==> src/rtl/ks_mp_add_sched_pkg.sv <==
// Shared definitions for the multi-precision add scheduler:
// FSM encoding, requester ids and the word-index width helper.
package ks_mp_add_sched_pkg;

    localparam logic [1:0] ST_IDLE = 2'd0;
    localparam logic [1:0] ST_RUN  = 2'd1;
    localparam logic [1:0] ST_DONE = 2'd2;

    localparam logic ID_REQ0 = 1'b0;
    localparam logic ID_REQ1 = 1'b1;

    // Word index width; a single-word build still needs a 1-bit index.
    function automatic int idx_w(input int words);
        if (words > 1) begin
            return $clog2(words);
        end else begin
            return 1;
        end
    endfunction

endpackage

==> src/rtl/kogge_stone_Nbit_NOCLK.sv <==
// Purely combinational bw-bit Kogge-Stone adder. Vectors are indexed [bw:1];
// the carry-in is folded in as prefix position 0.
module kogge_stone_Nbit_NOCLK #(
    parameter int bw = 32
) (
    input  logic [bw:1] i_a,
    input  logic [bw:1] i_b,
    input  logic        i_cin,
    output logic [bw:1] o_sum,
    output logic        o_cout
);

    localparam int LV = $clog2(bw + 1);

    logic [bw:0] w_g [0:LV];
    logic [bw:0] w_p [0:LV];

    // Log-depth prefix tree; w_g[LV][i] is the carry out of positions 0..i.
    always_comb begin
        for (int l = 0; l <= LV; l++) begin
            w_g[l] = '0;
            w_p[l] = '0;
        end
        w_g[0] = {i_a & i_b, i_cin};
        w_p[0] = {i_a ^ i_b, 1'b0};
        for (int l = 1; l <= LV; l++) begin
            for (int i = 0; i <= bw; i++) begin
                if (i >= (1 << (l - 1))) begin
                    w_g[l][i] = w_g[l-1][i] | (w_p[l-1][i] & w_g[l-1][i - (1 << (l - 1))]);
                    w_p[l][i] = w_p[l-1][i] & w_p[l-1][i - (1 << (l - 1))];
                end else begin
                    w_g[l][i] = w_g[l-1][i];
                    w_p[l][i] = w_p[l-1][i];
                end
            end
        end
        o_sum  = w_p[0][bw:1] ^ w_g[LV][bw-1:0];
        o_cout = w_g[LV][bw];
    end

endmodule

==> src/rtl/ks_mp_add_sched_rr_arb2.sv <==
// Two-way round-robin arbiter. The pointer names the favoured requester and
// moves to the other one whenever a grant is consumed.
module rr_arb2
    import ks_mp_add_sched_pkg::*;
(
    input  logic       CLK,
    input  logic       RESETn,
    input  logic [1:0] i_valid,
    input  logic       i_update,
    output logic [1:0] o_grant,
    output logic       o_grant_id
);

    logic r_ptr;

    // Grant selection: a lone requester always wins, a tie follows the pointer.
    always_comb begin
        o_grant    = 2'b00;
        o_grant_id = ID_REQ0;
        case (i_valid)
            2'b01: begin
                o_grant    = 2'b01;
                o_grant_id = ID_REQ0;
            end
            2'b10: begin
                o_grant    = 2'b10;
                o_grant_id = ID_REQ1;
            end
            2'b11: begin
                o_grant    = (r_ptr == ID_REQ1) ? 2'b10 : 2'b01;
                o_grant_id = r_ptr;
            end
            default: begin
                o_grant    = 2'b00;
                o_grant_id = ID_REQ0;
            end
        endcase
    end

    // Pointer update: favour the requester that was not just served.
    always_ff @(posedge CLK or negedge RESETn) begin
        if (!RESETn) begin
            r_ptr <= ID_REQ0;
        end else if (i_update) begin
            r_ptr <= ~o_grant_id;
        end
    end

endmodule

==> src/rtl/ks_mp_add_sched.sv <==
// Shares one BW-bit Kogge-Stone adder between two requesters; each request is
// a WORDS-word add run LS word first with the carry chained across cycles.
module ks_mp_add_sched
    import ks_mp_add_sched_pkg::*;
#(
    parameter int BW    = 32,
    parameter int WORDS = 4
) (
    input  logic                  CLK,
    input  logic                  RESETn,
    input  logic                  req0_valid,
    output logic                  req0_ready,
    input  logic [BW*WORDS-1:0]   req0_a,
    input  logic [BW*WORDS-1:0]   req0_b,
    input  logic                  req0_cin,
    input  logic                  req1_valid,
    output logic                  req1_ready,
    input  logic [BW*WORDS-1:0]   req1_a,
    input  logic [BW*WORDS-1:0]   req1_b,
    input  logic                  req1_cin,
    output logic                  rsp_valid,
    input  logic                  rsp_ready,
    output logic [BW*WORDS-1:0]   rsp_sum,
    output logic                  rsp_cout,
    output logic                  rsp_id
);

    localparam int W  = BW * WORDS;
    localparam int IW = idx_w(WORDS);

    logic [1:0]    r_state;
    logic [IW-1:0] r_idx;
    logic          r_carry;
    logic [W-1:0]  r_a;
    logic [W-1:0]  r_b;
    logic [W-1:0]  r_sum;
    logic          r_cout;
    logic          r_id;
    logic          r_rsp_valid;

    logic [1:0]    w_grant;
    logic          w_grant_id;
    logic          w_acc;
    logic          w_last;
    logic [BW-1:0] w_a_word;
    logic [BW-1:0] w_b_word;
    logic [BW-1:0] w_add_sum;
    logic          w_add_cout;

    rr_arb2 u_arb (
        .CLK        (CLK),
        .RESETn     (RESETn),
        .i_valid    ({req1_valid, req0_valid}),
        .i_update   (w_acc),
        .o_grant    (w_grant),
        .o_grant_id (w_grant_id)
    );

    assign req0_ready = (r_state == ST_IDLE) & w_grant[0];
    assign req1_ready = (r_state == ST_IDLE) & w_grant[1];
    assign w_acc      = (req0_valid & req0_ready) | (req1_valid & req1_ready);
    assign w_last     = (r_idx == IW'(WORDS - 1));

    assign rsp_valid = r_rsp_valid;
    assign rsp_sum   = r_sum;
    assign rsp_cout  = r_cout;
    assign rsp_id    = r_id;

    // Operand word selection for the current index.
    always_comb begin
        w_a_word = '0;
        w_b_word = '0;
        for (int k = 0; k < WORDS; k++) begin
            if (r_idx == IW'(k)) begin
                w_a_word = r_a[k*BW +: BW];
                w_b_word = r_b[k*BW +: BW];
            end else begin
                w_a_word = w_a_word;
                w_b_word = w_b_word;
            end
        end
    end

    // Adder vectors are [BW:1], so word bit k lands on adder index k+1.
    kogge_stone_Nbit_NOCLK #(
        .bw (BW)
    ) u_add (
        .i_a    (w_a_word),
        .i_b    (w_b_word),
        .i_cin  (r_carry),
        .o_sum  (w_add_sum),
        .o_cout (w_add_cout)
    );

    // Control FSM: capture on request handshake, step words, hold result.
    always_ff @(posedge CLK or negedge RESETn) begin
        if (!RESETn) begin
            r_state     <= ST_IDLE;
            r_idx       <= '0;
            r_carry     <= 1'b0;
            r_a         <= '0;
            r_b         <= '0;
            r_cout      <= 1'b0;
            r_id        <= ID_REQ0;
            r_rsp_valid <= 1'b0;
        end else begin
            case (r_state)
                ST_IDLE: begin
                    if (w_acc) begin
                        r_a     <= (w_grant_id == ID_REQ1) ? req1_a : req0_a;
                        r_b     <= (w_grant_id == ID_REQ1) ? req1_b : req0_b;
                        r_carry <= (w_grant_id == ID_REQ1) ? req1_cin : req0_cin;
                        r_id    <= w_grant_id;
                        r_idx   <= '0;
                        r_state <= ST_RUN;
                    end
                end
                ST_RUN: begin
                    r_carry <= w_add_cout;
                    if (w_last) begin
                        r_idx       <= '0;
                        r_cout      <= w_add_cout;
                        r_rsp_valid <= 1'b1;
                        r_state     <= ST_DONE;
                    end else begin
                        r_idx <= r_idx + IW'(1'b1);
                    end
                end
                ST_DONE: begin
                    if (rsp_ready) begin
                        r_rsp_valid <= 1'b0;
                        r_state     <= ST_IDLE;
                    end
                end
                default: begin
                    r_state     <= ST_IDLE;
                    r_rsp_valid <= 1'b0;
                end
            endcase
        end
    end

    // Result word write-back, one word per RUN cycle.
    always_ff @(posedge CLK or negedge RESETn) begin
        if (!RESETn) begin
            r_sum <= '0;
        end else if (r_state == ST_RUN) begin
            for (int k = 0; k < WORDS; k++) begin
                if (r_idx == IW'(k)) begin
                    r_sum[k*BW +: BW] <= w_add_sum;
                end
            end
        end
    end

endmodule

==> config.mk <==
export PLATFORM = ihp-sg13g2
export DESIGN_NAME = ks_mp_add_sched
export DESIGN_NICKNAME = d
export VERILOG_FILES = /design/src/rtl/ks_mp_add_sched_pkg.sv /design/src/rtl/kogge_stone_Nbit_NOCLK.sv /design/src/rtl/ks_mp_add_sched_rr_arb2.sv /design/src/rtl/ks_mp_add_sched.sv
export SDC_FILE = /design/constraint.sdc
export NUM_CORES = 1
export LEC_CHECK = 0
export BUFFER_PORTS_ARGS = -buffer_cell sg13g2_buf_2
export CAP_MARGIN = 25
export CORE_MARGIN = 22
export CORE_UTILIZATION = 55
export CTS_CLUSTER_SIZE = 6
export DETAILED_ROUTE_END_ITERATION = 16
export GPL_ROUTABILITY_DRIVEN = 0
export PLACE_DENSITY = 0.86
export SYNTH_ARGS = -nofsm -noshare
export SYNTH_HDL_FRONTEND = slang
export SYNTH_SLANG_ARGS = --single-unit
==> constraint.sdc <==
create_clock -name CLK -period 4.1 [get_ports CLK]
set_input_delay 0.41 -clock CLK [delete_from_list [all_inputs] [get_ports CLK]]
set_output_delay 0.41 -clock CLK [all_outputs]
set_load 0.005 [all_outputs]
# --- Word level (Yosys, flattened, before mapping) ---
# Cells that the tools add are included.
classes:
  n_addsub: 1
  eq_ne: 11
  muxes: 26
  bitwise_logic: 383
  n_reduce_logical: 11
op_table:
  columns: ["op", "count"]
  rows:
  - ["two-way mux 128 bit", 2]
  - ["two-way mux 32 bit", 8]
  - ["bitwise AND 1 bit", 242]
  - ["OR 1 bit", 136]
  - ["XOR 32 bit", 2]
  - ["bitwise AND 32 bit", 1]
  - ["two-way mux 2 bit", 6]
  - ["case mux 2 bit (3 select lines)", 2]
  - ["AND reduction 2 bit", 6]
  - ["equality test 2 bit, second input constant", 5]
  - ["equality test 2 x 1 -> 1 bit, second input constant", 3]
  - ["AND reduction 3 bit", 2]
  - ["logical NOT 2 bit", 2]
  - ["two-way mux 1 bit", 4]
  - ["inequality test 2 bit, second input constant", 2]
  - ["case mux 1 bit (2 select lines)", 2]
  - ["case mux 2 bit (2 select lines)", 1]
  - ["case mux 1 bit (3 select lines)", 1]
  - ["adder 2 x 1 -> 2 bit, second input constant", 1]
  - ["inequality test 2 x 1 -> 1 bit, second input constant", 1]
  - ["inverter 1 bit", 2]
  - ["nonzero test 2 bit", 1]
totals:
  register_bits: 393
  input_bits: 519
  output_inout_bits: 133
  elab_cells: 445

# --- Logic depth before layout (Yosys ltp) ---
# Gate-level depths: netlist of run 1.
logic_depth:
  word_depth: 18
  ltp_mapped: 17
  ltp_nobuf: 12

# --- Modules after synthesis ---
# Synthesis of run 1 repeated with hierarchy kept, for this count alone.
unflattened:
  hier_cells: 2092
  hier_area_um2: 39979.9
by_module_without_submodules:
  columns: ["module", "instances", "cells_each", "area_per_inst_um2", "seq_area_each_um2"]
  rows:
  - ["ks_mp_add_sched", 1, 1792, 36794.1, 19203.6]
  - ["kogge_stone_Nbit_NOCLK", 1, 291, 3071.4, 0.0]
  - ["rr_arb2", 1, 9, 114.3, 49.0]

# --- Least setup slack after synthesis of run 1 ---
# Ideal clock, no wire load.
synth_path:
  path_kind: "register to register"
  start: "reg r_idx[1]"
  end: "reg r_sum[127] (netlist: rsp_sum[127])"
  setup_ns: 0.130
  arrival_ns: 1.996
  required_time_ns: 3.970
  setup_slack_ns: 1.974
  path_stages_with_launch: 16
  n_path_buf: 5
  period_less_slack_ns: 2.126
  path_cell_list: "dfrbpq_1 -> buf_16 -> buf_16 -> buf_8 -> buf_4 -> mux4_1 -> a221oi_1 -> a221oi_1 -> buf_8 -> a21o_1 -> a22oi_1 -> nor2_2 -> o21ai_1 -> o21ai_1 -> xnor2_1 -> o21ai_1"
synth_via:
  elab_chain_cells: 17
  word_cells_on_any_way: 104
  cone_classes: "eq/ne: 3; mux: 8; bitwise: 91; reduce/logical: 2"
synth_rtl:
  columns: ["element", "line", "text"]
  rows:
  - ["start, declared", "ks_mp_add_sched.sv:32", "logic [IW-1:0] r_idx;"]
  - ["start signal, assigned", "ks_mp_add_sched.sv:126", "r_idx <= r_idx + IW'(1'b1);"]
  - ["logical NOT 2 bit", "ks_mp_add_sched.sv:74", "if (r_idx == IW'(k)) begin"]
  - ["two-way mux 32 bit (4 in series)", "ks_mp_add_sched.sv:74", null]
  - ["XOR 32 bit", "kogge_stone_Nbit_NOCLK.sv:25", "w_p[0] = {i_a ^ i_b, 1'b0};"]
  - ["bitwise AND 1 bit", "kogge_stone_Nbit_NOCLK.sv:29", "w_g[l][i] = w_g[l-1][i] | (w_p[l-1][i] & w_g[l-1][i - (1 << (l - 1))]);"]
  - ["OR 1 bit", "kogge_stone_Nbit_NOCLK.sv:29", null]
  - ["bitwise AND 1 bit", "kogge_stone_Nbit_NOCLK.sv:29", null]
  - ["OR 1 bit", "kogge_stone_Nbit_NOCLK.sv:29", null]
  - ["bitwise AND 1 bit", "kogge_stone_Nbit_NOCLK.sv:29", null]
  - ["OR 1 bit", "kogge_stone_Nbit_NOCLK.sv:29", null]
  - ["bitwise AND 1 bit", "kogge_stone_Nbit_NOCLK.sv:29", null]
  - ["OR 1 bit", "kogge_stone_Nbit_NOCLK.sv:29", null]
  - ["bitwise AND 1 bit", "kogge_stone_Nbit_NOCLK.sv:29", null]
  - ["OR 1 bit", "kogge_stone_Nbit_NOCLK.sv:29", null]
  - ["XOR 32 bit", "kogge_stone_Nbit_NOCLK.sv:37", "o_sum = w_p[0][bw:1] ^ w_g[LV][bw-1:0];"]
  - ["end signal, assigned by index", "ks_mp_add_sched.sv:150", "r_sum[k*BW +: BW] <= w_add_sum;"]
  - ["end, declared", "ks_mp_add_sched.sv:36", "logic [W-1:0] r_sum;"]
# Several ways; a longest one is shown, not always the timed one.
# A chain may end at the register's enable or synchronous reset.

# --- Final worst setup path of run 1 ---
layout_path:
  start: "reg r_idx[1]"
  end: "reg r_sum[91] (netlist: rsp_sum[91])"
layout_via:
  elab_chain_cells: 16
  word_cells_on_any_way: 93
  cone_classes: "eq/ne: 3; mux: 8; bitwise: 80; reduce/logical: 2"
layout_rtl:
  columns: ["element", "line"]
  rows:
  - ["logical NOT 2 bit", "ks_mp_add_sched.sv:74"]
  - ["two-way mux 32 bit (4 in series)", "ks_mp_add_sched.sv:74"]
  - ["XOR 32 bit or bitwise AND 32 bit (tied branches)", "kogge_stone_Nbit_NOCLK.sv:25, kogge_stone_Nbit_NOCLK.sv:24"]
  - ["bitwise AND 1 bit", "kogge_stone_Nbit_NOCLK.sv:29"]
  - ["OR 1 bit", "kogge_stone_Nbit_NOCLK.sv:29"]
  - ["bitwise AND 1 bit", "kogge_stone_Nbit_NOCLK.sv:29"]
  - ["OR 1 bit", "kogge_stone_Nbit_NOCLK.sv:29"]
  - ["bitwise AND 1 bit", "kogge_stone_Nbit_NOCLK.sv:29"]
  - ["OR 1 bit", "kogge_stone_Nbit_NOCLK.sv:29"]
  - ["bitwise AND 1 bit or OR 1 bit (tied branches)", "kogge_stone_Nbit_NOCLK.sv:29"]
  - ["OR 1 bit or bitwise AND 1 bit (tied branches)", "kogge_stone_Nbit_NOCLK.sv:29"]
  - ["OR 1 bit", "kogge_stone_Nbit_NOCLK.sv:29"]
  - ["XOR 32 bit", "kogge_stone_Nbit_NOCLK.sv:37"]
# Several ways; a longest one is shown, not always the timed one.

==> impl_metrics.env, run 1 <==
export IMPL_cts_buffers_inserted=83
export IMPL_average_detailed_routed_wire_length_per_instance_um=38.9
export IMPL_finClkSkew_ns=0.00752
export IMPL_fin_tns_setup_ns=0
export IMPL_setup_violations=0
export IMPL_cell_taking_the_most_area_after_synthesis="sg13g2_dfrbpq_1"
export IMPL_min_path_type="primary input to flip-flop"
export IMPL_clkSlewWorstSetupHoldPaths_ns=0.02
export IMPL_initialDrtViolationCount=1389
export IMPL_mappedNetlistArea_sq_um=35300
export IMPL_clock_fmax_ghz=0.290
export IMPL_critical_path_class="flip-flop to flip-flop"
export IMPL_timing_critical_path_cells="buf_2, buf_1, mux4_1, nor2_1, nor3_2, o21ai_1, a221oi_1, a21oi_1, or2_1, o21ai_1, or2_1, nor2b_1, xnor2_1, o21ai_1"
export IMPL_area_growth_syn_to_layout_pct=29.9
export IMPL_slew_headroom=0.763
export IMPL_drt_antenna_violating_nets=0
export IMPL_synth_top_cell_area_share=0.545
export IMPL_clk_insertion_delay_late_ns=0.40
export IMPL_fillerInstances=2475
export IMPL_grt_pass1_vias=18800
export IMPL_gr_ovfl_total=0
export IMPL_post_synthesis_register_bit_count=393
export IMPL_die_span_y_um=297
export IMPL_crit_cells=14
export IMPL_fp_dieW_um=297
export IMPL_worst_path_buf_inv=2
export IMPL_synthesis_area_per_instance_sq_um=17.8
export IMPL_drv_slew=0
export IMPL_least_margin_pin_slew_ns=0.594
export IMPL_critPathMostFrequentCell="sg13g2_o21ai_1"
export IMPL_netlist_top_cells_area="sg13g2_dfrbpq_1, sg13g2_o21ai_1, sg13g2_a22oi_1"
export IMPL_cts_max_path_buffers=3
export IMPL_floorplan_die_area_sq_um=88400
export IMPL_netlist_top_cells_count="sg13g2_o21ai_1, sg13g2_dfrbpq_1, sg13g2_inv_1"
export IMPL_tritoncts="built"
export IMPL_dp_hpwl_um=86400
export IMPL_numClockSinks=393
export IMPL_cts_setup_buffers=0
export IMPL_area_used_by_sequential_logic_in_the_layout_sq_um=19300
export IMPL_drt_first_pass_iters=5
export IMPL_rsz0062_at_grt="false"
export IMPL_htree_levels=4
export IMPL_grt_total_usage=0.157
export IMPL_crit_path_top_delay_cell="sg13g2_a221oi_1"
export IMPL_fanout_violations=1
export IMPL_post_synth_inst_count=1989
export IMPL_route_vias_total=19100
export IMPL_timing_critical_path_required_ns=4.36
export IMPL_critPathTopFamily="compound AO/OA/AOI/OAI gates"
export IMPL_critical_path_peak_fanout=8
export IMPL_synth_warning_count=1
export IMPL_synth_distinct_cells=34
export IMPL_failed_checks="max-fanout violations"
export IMPL_antenna_cells_inserted=0
export IMPL_hold_buffers=0
export IMPL_ys_seq_area_frac=0.545
export IMPL_clock_tree_root_cell="sg13g2_buf_8"
export IMPL_critical_path_startpoint_type="flip-flop"
export IMPL_ys_dominant_reg_cell="sg13g2_dfrbpq_1"
export IMPL_drc=0
export IMPL_layout_nets=3330
export IMPL_worstRegToRegCells=14
export IMPL_post_route_period_util=0.840
export IMPL_hold_viol_final=0
export IMPL_num_tap_cells=0
export IMPL_multi_input_comb_area_sq_um=13100
export IMPL_grt_first_pass_wirelength_um=156000
export IMPL_crit_path_max_incr_delay_ns=0.53
export IMPL_start_util=0.560
export IMPL_layout_drive_gt1_share=0.269
export IMPL_synth_most_common_cell="sg13g2_o21ai_1"
export IMPL_worst_hold_path_num_cells=3
export IMPL_critical_path_arrival_ns=3.70
export IMPL_route_detailed_vias_per_inst=6.78
export IMPL_floorplan_core_area_sq_um=63100
export IMPL_grt_max_degree=17
export IMPL_boundaryPins=652
export IMPL_run_status="finished with violations"
export IMPL_worstSetupEndpointType="flip-flop"
export IMPL_placement_io_buffers=651
export IMPL_post_route_min_period_ns=3.44
export IMPL_cts_repair_resize_count=0
export IMPL_maxCapViolations=0
export IMPL_std_cell_rows=66
export IMPL_synth_fp_nets=2508
export IMPL_antenna_found_initial=0
export IMPL_wl_um=110000
worst reg2reg max path, stage by stage, from the launching register on:
cell and delay [ns]:
sg13g2_dfrbpq_1 0.37, sg13g2_buf_2 0.26, sg13g2_buf_1 0.29, sg13g2_mux4_1 0.30, sg13g2_nor2_1 0.08, sg13g2_nor3_2 0.12
sg13g2_o21ai_1 0.15, sg13g2_a221oi_1 0.53, sg13g2_a21oi_1 0.23, sg13g2_or2_1 0.17, sg13g2_o21ai_1 0.21, sg13g2_or2_1 0.12
sg13g2_nor2b_1 0.12, sg13g2_xnor2_1 0.24, sg13g2_o21ai_1 0.13
registers in the layout, indices dropped and copies added (netlist names):
name / flops
r_a: 128
r_b: 128
r_carry: 1
r_idx: 2
r_state: 2
rsp_cout: 1
rsp_id: 1
rsp_sum: 128
rsp_valid: 1
u_arb.r_ptr: 1
final timing paths:
| check | from | end | slack, ns |
|---|---|---|---|
| max | r_idx[1] | rsp_sum[91] | 0.66 |
| min | req0_b[10] | r_b[10] | 0.21 |
| max reg2reg | r_idx[1] | rsp_sum[91] | 0.66 |
| min reg2reg | rsp_sum[103] | rsp_sum[103] | 0.28 |
| max in group asynchronous | RESETn | r_b[41] | 2.56 |
| min in group asynchronous | RESETn | rsp_sum[29] | 0.52 |
area by class of cell:
cell class                      instances  share of cell area
Sequential cell                       393               0.420
Multi-Input combinational cell       1185               0.286
Clock buffer                           98              0.0960
Timing Repair Buffer                  903               0.169
Inverter                              245              0.0291
cell families after synthesis:
kind of cell | Yosys count | share of synthesized area
simple gates | 330 | 0.0746
xor+xnor | 64 | 0.0263
flops | 393 | 0.545
compound gates | 723 | 0.200
buf+inv | 411 | 0.0828
mux | 68 | 0.0711
cell usage in the layout, fill, tap and decap left out, types with 9 or more instances in the layout:
cell type / count
sg13g2_or2_1: 16
sg13g2_nand2_1: 191
sg13g2_nand2b_1: 9
sg13g2_nor2_1: 37
sg13g2_a21oi_1: 58
sg13g2_o21ai_1: 411
sg13g2_buf_1: 247
sg13g2_a22oi_1: 237
sg13g2_xnor2_1: 44
sg13g2_dfrbpq_1: 393
sg13g2_inv_1: 245
sg13g2_buf_2: 656
sg13g2_buf_16: 96
sg13g2_xor2_1: 20
sg13g2_nand3_1: 13
sg13g2_mux4_1: 64
sg13g2_and2_1: 37
routing by layer:
layer	track usage	wire length [um]	vias to the layer above
Metal5	0	91	-
Metal4	0.0105	6600	12
Metal3	0.264	52500	984
Metal2	0.363	50700	9175
Metal1	-	-	8974
stage by stage:
| step | instance area [sq um] | util | hold slack [ns] | std cells | worst slack (ns) |
|---|---|---|---|---|---|
| after global placement | 41500 | 0.657 | 0.271 | 2726 | 0.907 |
| after global routing | 45900 | 0.727 | 0.171 | 2824 | 0.476 |
| after detailed placement | 41500 | 0.657 | 0.275 | 2726 | 0.808 |
| after floorplan | 35300 | - | 0.262 | 1989 | 1.97 |
| final | 45900 | 0.727 | 0.211 | 2824 | 0.658 |
| after CTS | 45900 | 0.727 | 0.166 | 2824 | 0.737 |
Power of run 1 is not shown: default switching activity piles up to over one toggle a cycle in this logic, so the estimate is an artifact.
==> inputs of run 2 (changes only) <==
--- a/config.mk
+++ b/config.mk
@@ -5,14 +5,15 @@
 export SDC_FILE = /design/constraint.sdc
 export NUM_CORES = 1
 export LEC_CHECK = 0
+export ABC_AREA = 1
 export BUFFER_PORTS_ARGS = -buffer_cell sg13g2_buf_2
 export CAP_MARGIN = 25
 export CORE_MARGIN = 22
-export CORE_UTILIZATION = 55
+export CORE_UTILIZATION = 47
 export CTS_CLUSTER_SIZE = 6
 export DETAILED_ROUTE_END_ITERATION = 16
 export GPL_ROUTABILITY_DRIVEN = 0
-export PLACE_DENSITY = 0.86
+export PLACE_DENSITY = 0.78
 export SYNTH_ARGS = -nofsm -noshare
 export SYNTH_HDL_FRONTEND = slang
 export SYNTH_SLANG_ARGS = --single-unit
==> constraint.sdc (replaced) <==
create_clock -name CLK -period 3 [get_ports CLK]
set_input_delay 0.3 -clock CLK [delete_from_list [all_inputs] [get_ports CLK]]
set_output_delay 0.3 -clock CLK [all_outputs]
set_load 0.005 [all_outputs]
==> run 2 against run 1 <==
Against the previous run: the run still ends with max-fanout violations unresolved; final cell count rose by 9.2%; critical path depth rose by 22; setup slack got worse by 0.62 ns; maximum frequency rose by 16%; register-to-register slack got worse by 0.62 ns; synthesized cell count rose by 7.5%.
==> impl_metrics.env, run 2 <==
export IMPL_run_status="finished with violations"
export IMPL_failed_checks="max-fanout violations"
export IMPL_worst_hold_path_num_cells=3
export IMPL_netlist_top_cells_count="sg13g2_dfrbpq_1, sg13g2_o21ai_1, sg13g2_a22oi_1"
export IMPL_critical_path_arrival_ns=3.24
export IMPL_rsz0062_at_grt="true"
export IMPL_floorplan_core_area_sq_um=72800
export IMPL_drt_antenna_violating_nets=0
export IMPL_holdWs_ns=0.0980
export IMPL_route_detailed_vias_per_inst=6.23
export IMPL_synth_top_cell_area_share=0.556
export IMPL_placement_io_buffers=651
export IMPL_numClockSinks=393
export IMPL_post_route_period_util=0.989
export IMPL_grt_max_degree=17
export IMPL_clock_tree_root_cell="sg13g2_buf_8"
export IMPL_min_path_type="primary input to flip-flop"
export IMPL_drv_slew=0
export IMPL_mappedNetlistArea_sq_um=34600
export IMPL_area_growth_syn_to_layout_pct=33.7
export IMPL_average_detailed_routed_wire_length_per_instance_um=34.0
export IMPL_cts_buffers_inserted=83
export IMPL_post_route_min_period_ns=2.97
export IMPL_finClkSkew_ns=0.00766
export IMPL_fillerInstances=3496
export IMPL_start_util=0.476
export IMPL_num_tap_cells=0
export IMPL_drc=0
export IMPL_cts_max_path_buffers=3
export IMPL_synth_warning_count=1
export IMPL_slack_of_the_critical_path_ns=0.0344
export IMPL_drt_first_pass_iters=5
export IMPL_crit_path_top_delay_cell="sg13g2_dfrbpq_2"
export IMPL_std_cell_rows=71
export IMPL_synth_fp_nets=2657
export IMPL_worstRegToRegCells=36
export IMPL_ys_seq_area_frac=0.556
export IMPL_tritoncts="built"
export IMPL_synth_distinct_cells=31
export IMPL_timing_critical_path_required_ns=3.28
export IMPL_fp_dieW_um=315
export IMPL_maxCapViolations=0
export IMPL_grt_pass1_vias=19200
export IMPL_synth_most_common_cell="sg13g2_dfrbpq_1"
export IMPL_synthesis_area_per_instance_sq_um=16.2
export IMPL_boundaryPins=652
export IMPL_worstSetupEndpointType="flip-flop"
export IMPL_netlist_top_cells_area="sg13g2_dfrbpq_1, sg13g2_a22oi_1, sg13g2_o21ai_1"
export IMPL_critical_path_peak_fanout=6
export IMPL_hold_viol_final=0
export IMPL_fanout_violations=1
export IMPL_mostFrequentLayoutCell="sg13g2_buf_2"
export IMPL_layout_nets=3590
export IMPL_dpl_worst_slack_ns=0.0301
export IMPL_crit_path_max_incr_delay_ns=0.24
export IMPL_route_vias_total=19200
export IMPL_floorplan_die_area_sq_um=99500
export IMPL_critical_path_class="flip-flop to flip-flop"
export IMPL_hold_buffers=0
export IMPL_dp_hpwl_um=84900
export IMPL_antenna_found_initial=0
export IMPL_clock_fmax_ghz=0.337
export IMPL_post_synth_inst_count=2138
export IMPL_wl_um=105000
export IMPL_grt_first_pass_wirelength_um=149000
export IMPL_ys_dominant_reg_cell="sg13g2_dfrbpq_1"
export IMPL_cell_taking_the_most_area_after_synthesis="sg13g2_dfrbpq_1"
export IMPL_post_synthesis_register_bit_count=393
export IMPL_die_span_y_um=315
export IMPL_htree_levels=4
export IMPL_critPathMostFrequentCell="sg13g2_buf_1"
export IMPL_clkSlewWorstSetupHoldPaths_ns=0.02
export IMPL_initialDrtViolationCount=1099
export IMPL_mostFrequentLayoutCells="sg13g2_buf_2, sg13g2_dfrbpq_1, sg13g2_buf_1"
export IMPL_layout_drive_gt1_share=0.285
export IMPL_least_margin_pin_slew_ns=0.516
export IMPL_antenna_cells_inserted=0
export IMPL_grt_total_usage=0.132
export IMPL_slew_headroom=0.794
export IMPL_critical_path_startpoint_type="flip-flop"
export IMPL_gr_ovfl_total=0
export IMPL_clk_insertion_delay_late_ns=0.41
export IMPL_setup_violations=0
==> run 2: changes by cell type after synthesis, sizes merged, moves of 38 or more <==
| cell | previous run | this run |
|---|---|---|
| nor2 | 38 | 176 |
| o21ai | 411 | 306 |
| a21oi | 59 | 143 |
| a22oi | 237 | 303 |
| mux4 | 64 | 0 |
| nand2b | 9 | 62 |
| inv | 245 | 283 |
==> run 2: through the flow <==
step | TNS, ns | util | instance area (sq um) | instances
final | 0 | 0.636 | 46300 | 3084
after global routing | -2.34 | 0.636 | 46300 | 3084
after CTS | 0 | 0.628 | 45700 | 3026
after detailed placement | 0 | 0.567 | 41300 | 2927
after global placement | 0 | 0.567 | 41300 | 2927
after floorplan | 0 | - | 34600 | 2138
==> run 2: layer usage <==
metal | vias up | GRT usage | routed length [um]
Metal5 | - | 0 | 199
Metal4 | 10 | 0.00394 | 4090
Metal3 | 650 | 0.222 | 48800
Metal2 | 9047 | 0.309 | 51900
Metal1 | 9513 | - | -
==> run 2: cells by family (layout without fill, tap and decap cells) <==
group,after synthesis,count (layout),synth area share
AOI/OAI and AO/OA,781,781,0.225
and+or+nand+nor,500,500,0.118
buffers and inverters,434,1380,0.0886
DFF,393,393,0.556
xor gates and xnor gates,29,29,0.0122
muxes,1,1,0.000524
==> run 2: path summary, 6_finish.rpt <==
check                           start     endpoint  slack (ns)
setup / recovery             r_idx[0]  rsp_sum[39]        0.03
hold reg to reg               r_a[91]      r_a[91]        0.29
setup reg to reg             r_idx[0]  rsp_sum[39]        0.03
hold / removal             req1_b[78]      r_b[78]         0.1
max in group asynchronous      RESETn      r_b[13]        1.86
min in group asynchronous      RESETn  rsp_sum[90]        0.21
==> run 2: what timing repair did <==
item | 4_1_cts | 5_1_grt
gates resized for setup | 0 | 31
setup endpoints to repair | 1 | 38
setup buffers | 1 | 58
pin swaps | 1 | 19
==> run 2: worst max-delay path: cells and delay by family (launching register included) <==
kind	cells	cell delay [ns]
AO/OA/AOI/OAI	2	0.13
AND/OR/NAND/NOR	10	0.81
flip-flops	1	0.24
buffers and inverters	23	1.52
XOR/XNOR	1	0.12
==> run 2: layout make-up <==
type / count / area (sq um) / area share
flip-flops and latches: 393 / 19300 / 0.416
inverters: 283 / 1610 / 0.0348
repair buffers: 999 / 8630 / 0.186
clock buffers: 98 / 4400 / 0.0951
multi-input cells: 1311 / 12400 / 0.268
Power of run 2 is left out for the same reason.
==> inputs of run 3 (changes only) <==
--- a/config.mk
+++ b/config.mk
@@ -6,14 +6,14 @@
 export NUM_CORES = 1
 export LEC_CHECK = 0
 export ABC_AREA = 1
-export BUFFER_PORTS_ARGS = -buffer_cell sg13g2_buf_2
 export CAP_MARGIN = 25
 export CORE_MARGIN = 22
-export CORE_UTILIZATION = 47
+export CORE_UTILIZATION = 55
 export CTS_CLUSTER_SIZE = 6
 export DETAILED_ROUTE_END_ITERATION = 16
+export DONT_BUFFER_PORTS = 1
 export GPL_ROUTABILITY_DRIVEN = 0
-export PLACE_DENSITY = 0.78
+export PLACE_DENSITY = 0.77
 export SYNTH_ARGS = -nofsm -noshare
 export SYNTH_HDL_FRONTEND = slang
 export SYNTH_SLANG_ARGS = --single-unit
==> run 3 against run 2 <==
Against the previous run: the run still ends with max-fanout violations unresolved; sequential share of layout area rose by 6.7 points; final cell count fell by 24%; via count fell by 13%; count of clock-buffer cells in the layout did not move; first-iteration DRC count rose by 7.0%; core utilization rose by 0.17 points; maximum frequency rose by 1.4%; routed wire length fell by 12%; setup slack improved by 0.041 ns; critical path depth rose by 4; die area fell by 13%; hold slack got worse by 0.060 ns; critical endpoint is now rsp_sum[62].
==> impl_metrics.env, run 3 (same netlist as run 2, synthesis figures left out) <==
export IMPL_grt_pass1_vias=16200
export IMPL_boundaryPins=652
export IMPL_slew_headroom=0.559
export IMPL_worst_path_buf_inv=3
export IMPL_grt_first_pass_wirelength_um=129000
export IMPL_finalCoreUtilization=0.638
export IMPL_hold_path_endpoint="r_b[43]"
export IMPL_cts_max_path_buffers=3
export IMPL_start_util=0.554
export IMPL_failed_checks="max-fanout violations"
export IMPL_fin_tns_setup_ns=0
export IMPL_rsz0062_at_grt="true"
export IMPL_htree_levels=4
export IMPL_layout_nets=2856
export IMPL_worstRegToRegCells=40
export IMPL_worst_hold_path_num_cells=2
export IMPL_slack_of_the_critical_path_ns=0.0754
export IMPL_grt_use_metal3=0.227
export IMPL_drv_slew=0
export IMPL_average_detailed_routed_wire_length_per_instance_um=39.3
export IMPL_drt_antenna_violating_nets=0
export IMPL_critical_path_startpoint_type="flip-flop"
export IMPL_fp_dieW_um=295
export IMPL_timing_reg2reg_setup_slack_ns=0.08
export IMPL_die_span_y_um=295
export IMPL_mostFrequentLayoutCells="sg13g2_dfrbpq_1, sg13g2_o21ai_1, sg13g2_a22oi_1"
export IMPL_mostFrequentLayoutCell="sg13g2_dfrbpq_1"
export IMPL_dp_hpwl_um=72200
export IMPL_floorplan_core_area_sq_um=62500
export IMPL_drt_first_pass_iters=4
export IMPL_placement_io_buffers=0
export IMPL_critical_path_peak_fanout=7
export IMPL_cts_buffers_inserted=83
export IMPL_layout_drive_gt1_share=0.0919
export IMPL_route_vias_total=16700
export IMPL_route_detailed_vias_per_inst=7.12
export IMPL_antenna_found_initial=1
export IMPL_setup_violations=0
export IMPL_floorplan_die_area_sq_um=87000
export IMPL_critPathMostFrequentCell="sg13g2_nand2_2"
export IMPL_wl_um=92500
export IMPL_numClockSinks=393
export IMPL_grt_total_usage=0.132
export IMPL_reg_to_reg_critical_path_endpoint="rsp_sum[62]"
export IMPL_least_margin_pin_slew_ns=1.11
export IMPL_maxCapViolations=0
export IMPL_finClkSkew_ns=0.00922
export IMPL_clock_tree_root_cell="sg13g2_buf_8"
export IMPL_hold_viol_final=0
export IMPL_critical_path_class="flip-flop to flip-flop"
export IMPL_post_route_min_period_ns=2.92
export IMPL_antenna_cells_inserted=0
export IMPL_gr_ovfl_total=0
export IMPL_dpl_worst_slack_ns=-0.0372
export IMPL_run_status="finished with violations"
export IMPL_crit_path_top_delay_cell="sg13g2_dfrbpq_2"
export IMPL_clkSlewWorstSetupHoldPaths_ns=0.02
export IMPL_critPathTopFamily="simple AND/OR/NAND/NOR gates"
export IMPL_grt_busiest_layer="Metal2"
export IMPL_min_path_type="primary input to flip-flop"
export IMPL_global_route_usage_metal2=0.303
export IMPL_crit_path_max_incr_delay_ns=0.25
export IMPL_num_tap_cells=0
export IMPL_initialDrtViolationCount=1176
export IMPL_fillerInstances=2925
export IMPL_min_from="req1_b[43]"
export IMPL_tritoncts="built"
export IMPL_grtUsagemetal4=0.00620
export IMPL_timing_critical_path_required_ns=3.28
export IMPL_clk_insertion_delay_late_ns=0.41
export IMPL_std_cell_rows=66
export IMPL_worstSetupEndpointType="flip-flop"
export IMPL_holdWs_ns=0.0380
export IMPL_rr_startpoint="r_idx[0]"
export IMPL_area_growth_syn_to_layout_pct=15.1
export IMPL_drc=0
export IMPL_grt_max_degree=394
export IMPL_fanout_violations=1
export IMPL_clock_fmax_ghz=0.342
export IMPL_post_route_period_util=0.975
export IMPL_critical_path_arrival_ns=3.21
[run 3: cell types whose count changed in the layout (fill, tap and decap cells not counted), sizes merged]
cell | previous run | this run
buf | 1097 | 358
dlygate4sd3 | 0 | 5
[run 3: timing repair]
| action | in CTS | in global routing |
|---|---|---|
| hold endpoints to repair | 2 | 3 |
| gates cloned | 0 | 0 |
| pin swaps | 1 | 21 |
| hold buffers | 2 | 3 |
| setup buffers | 3 | 38 |
| setup endpoints to repair | 12 | 38 |
| resized for setup | 2 | 21 |
[run 3: stage by stage]
| step | std cells | area, sq um |
|---|---|---|
| floorplan | 2138 | 34600 |
| global placement | 2206 | 34900 |
| detailed placement | 2206 | 34900 |
| CTS | 2309 | 39400 |
| global route | 2350 | 39900 |
| finish | 2350 | 39900 |
[run 3: metal layers]
metal | routed length [um] | part of all wire
Metal5 | 24 | 0.00026
Metal3 | 44500 | 0.48
Metal2 | 43400 | 0.47
Metal4 | 4490 | 0.049
[run 3: cell type report]
| cell class | instances | area [sq um] | share of cell area |
|---|---|---|---|
| repair buffers | 265 | 2210 | 0.0555 |
| inverters | 283 | 1610 | 0.0404 |
| multi-input cells | 1311 | 12400 | 0.311 |
| clock buffers | 98 | 4400 | 0.110 |
| flip-flops and latches | 393 | 19300 | 0.483 |
[run 3: worst max path at each step]
| stage | startpoint | end | slack, ns | depth (start not counted) |
|---|---|---|---|---|
| after global placement | r_idx[0] | rsp_sum[63] | 0.11 | 38 |
| after floorplan | r_idx[0] | rsp_sum[31] | 0.42 | 40 |
| after global routing | r_idx[0] | rsp_sum[126] | -0.16 | 38 |
| after detailed placement | r_idx[0] | rsp_sum[95] | -0.04 | 38 |
| after CTS | r_idx[1] | rsp_sum[95] | 0.04 | 37 |
| final | r_idx[0] | rsp_sum[62] | 0.08 | 40 |
Power of run 3 is left out for the same reason.
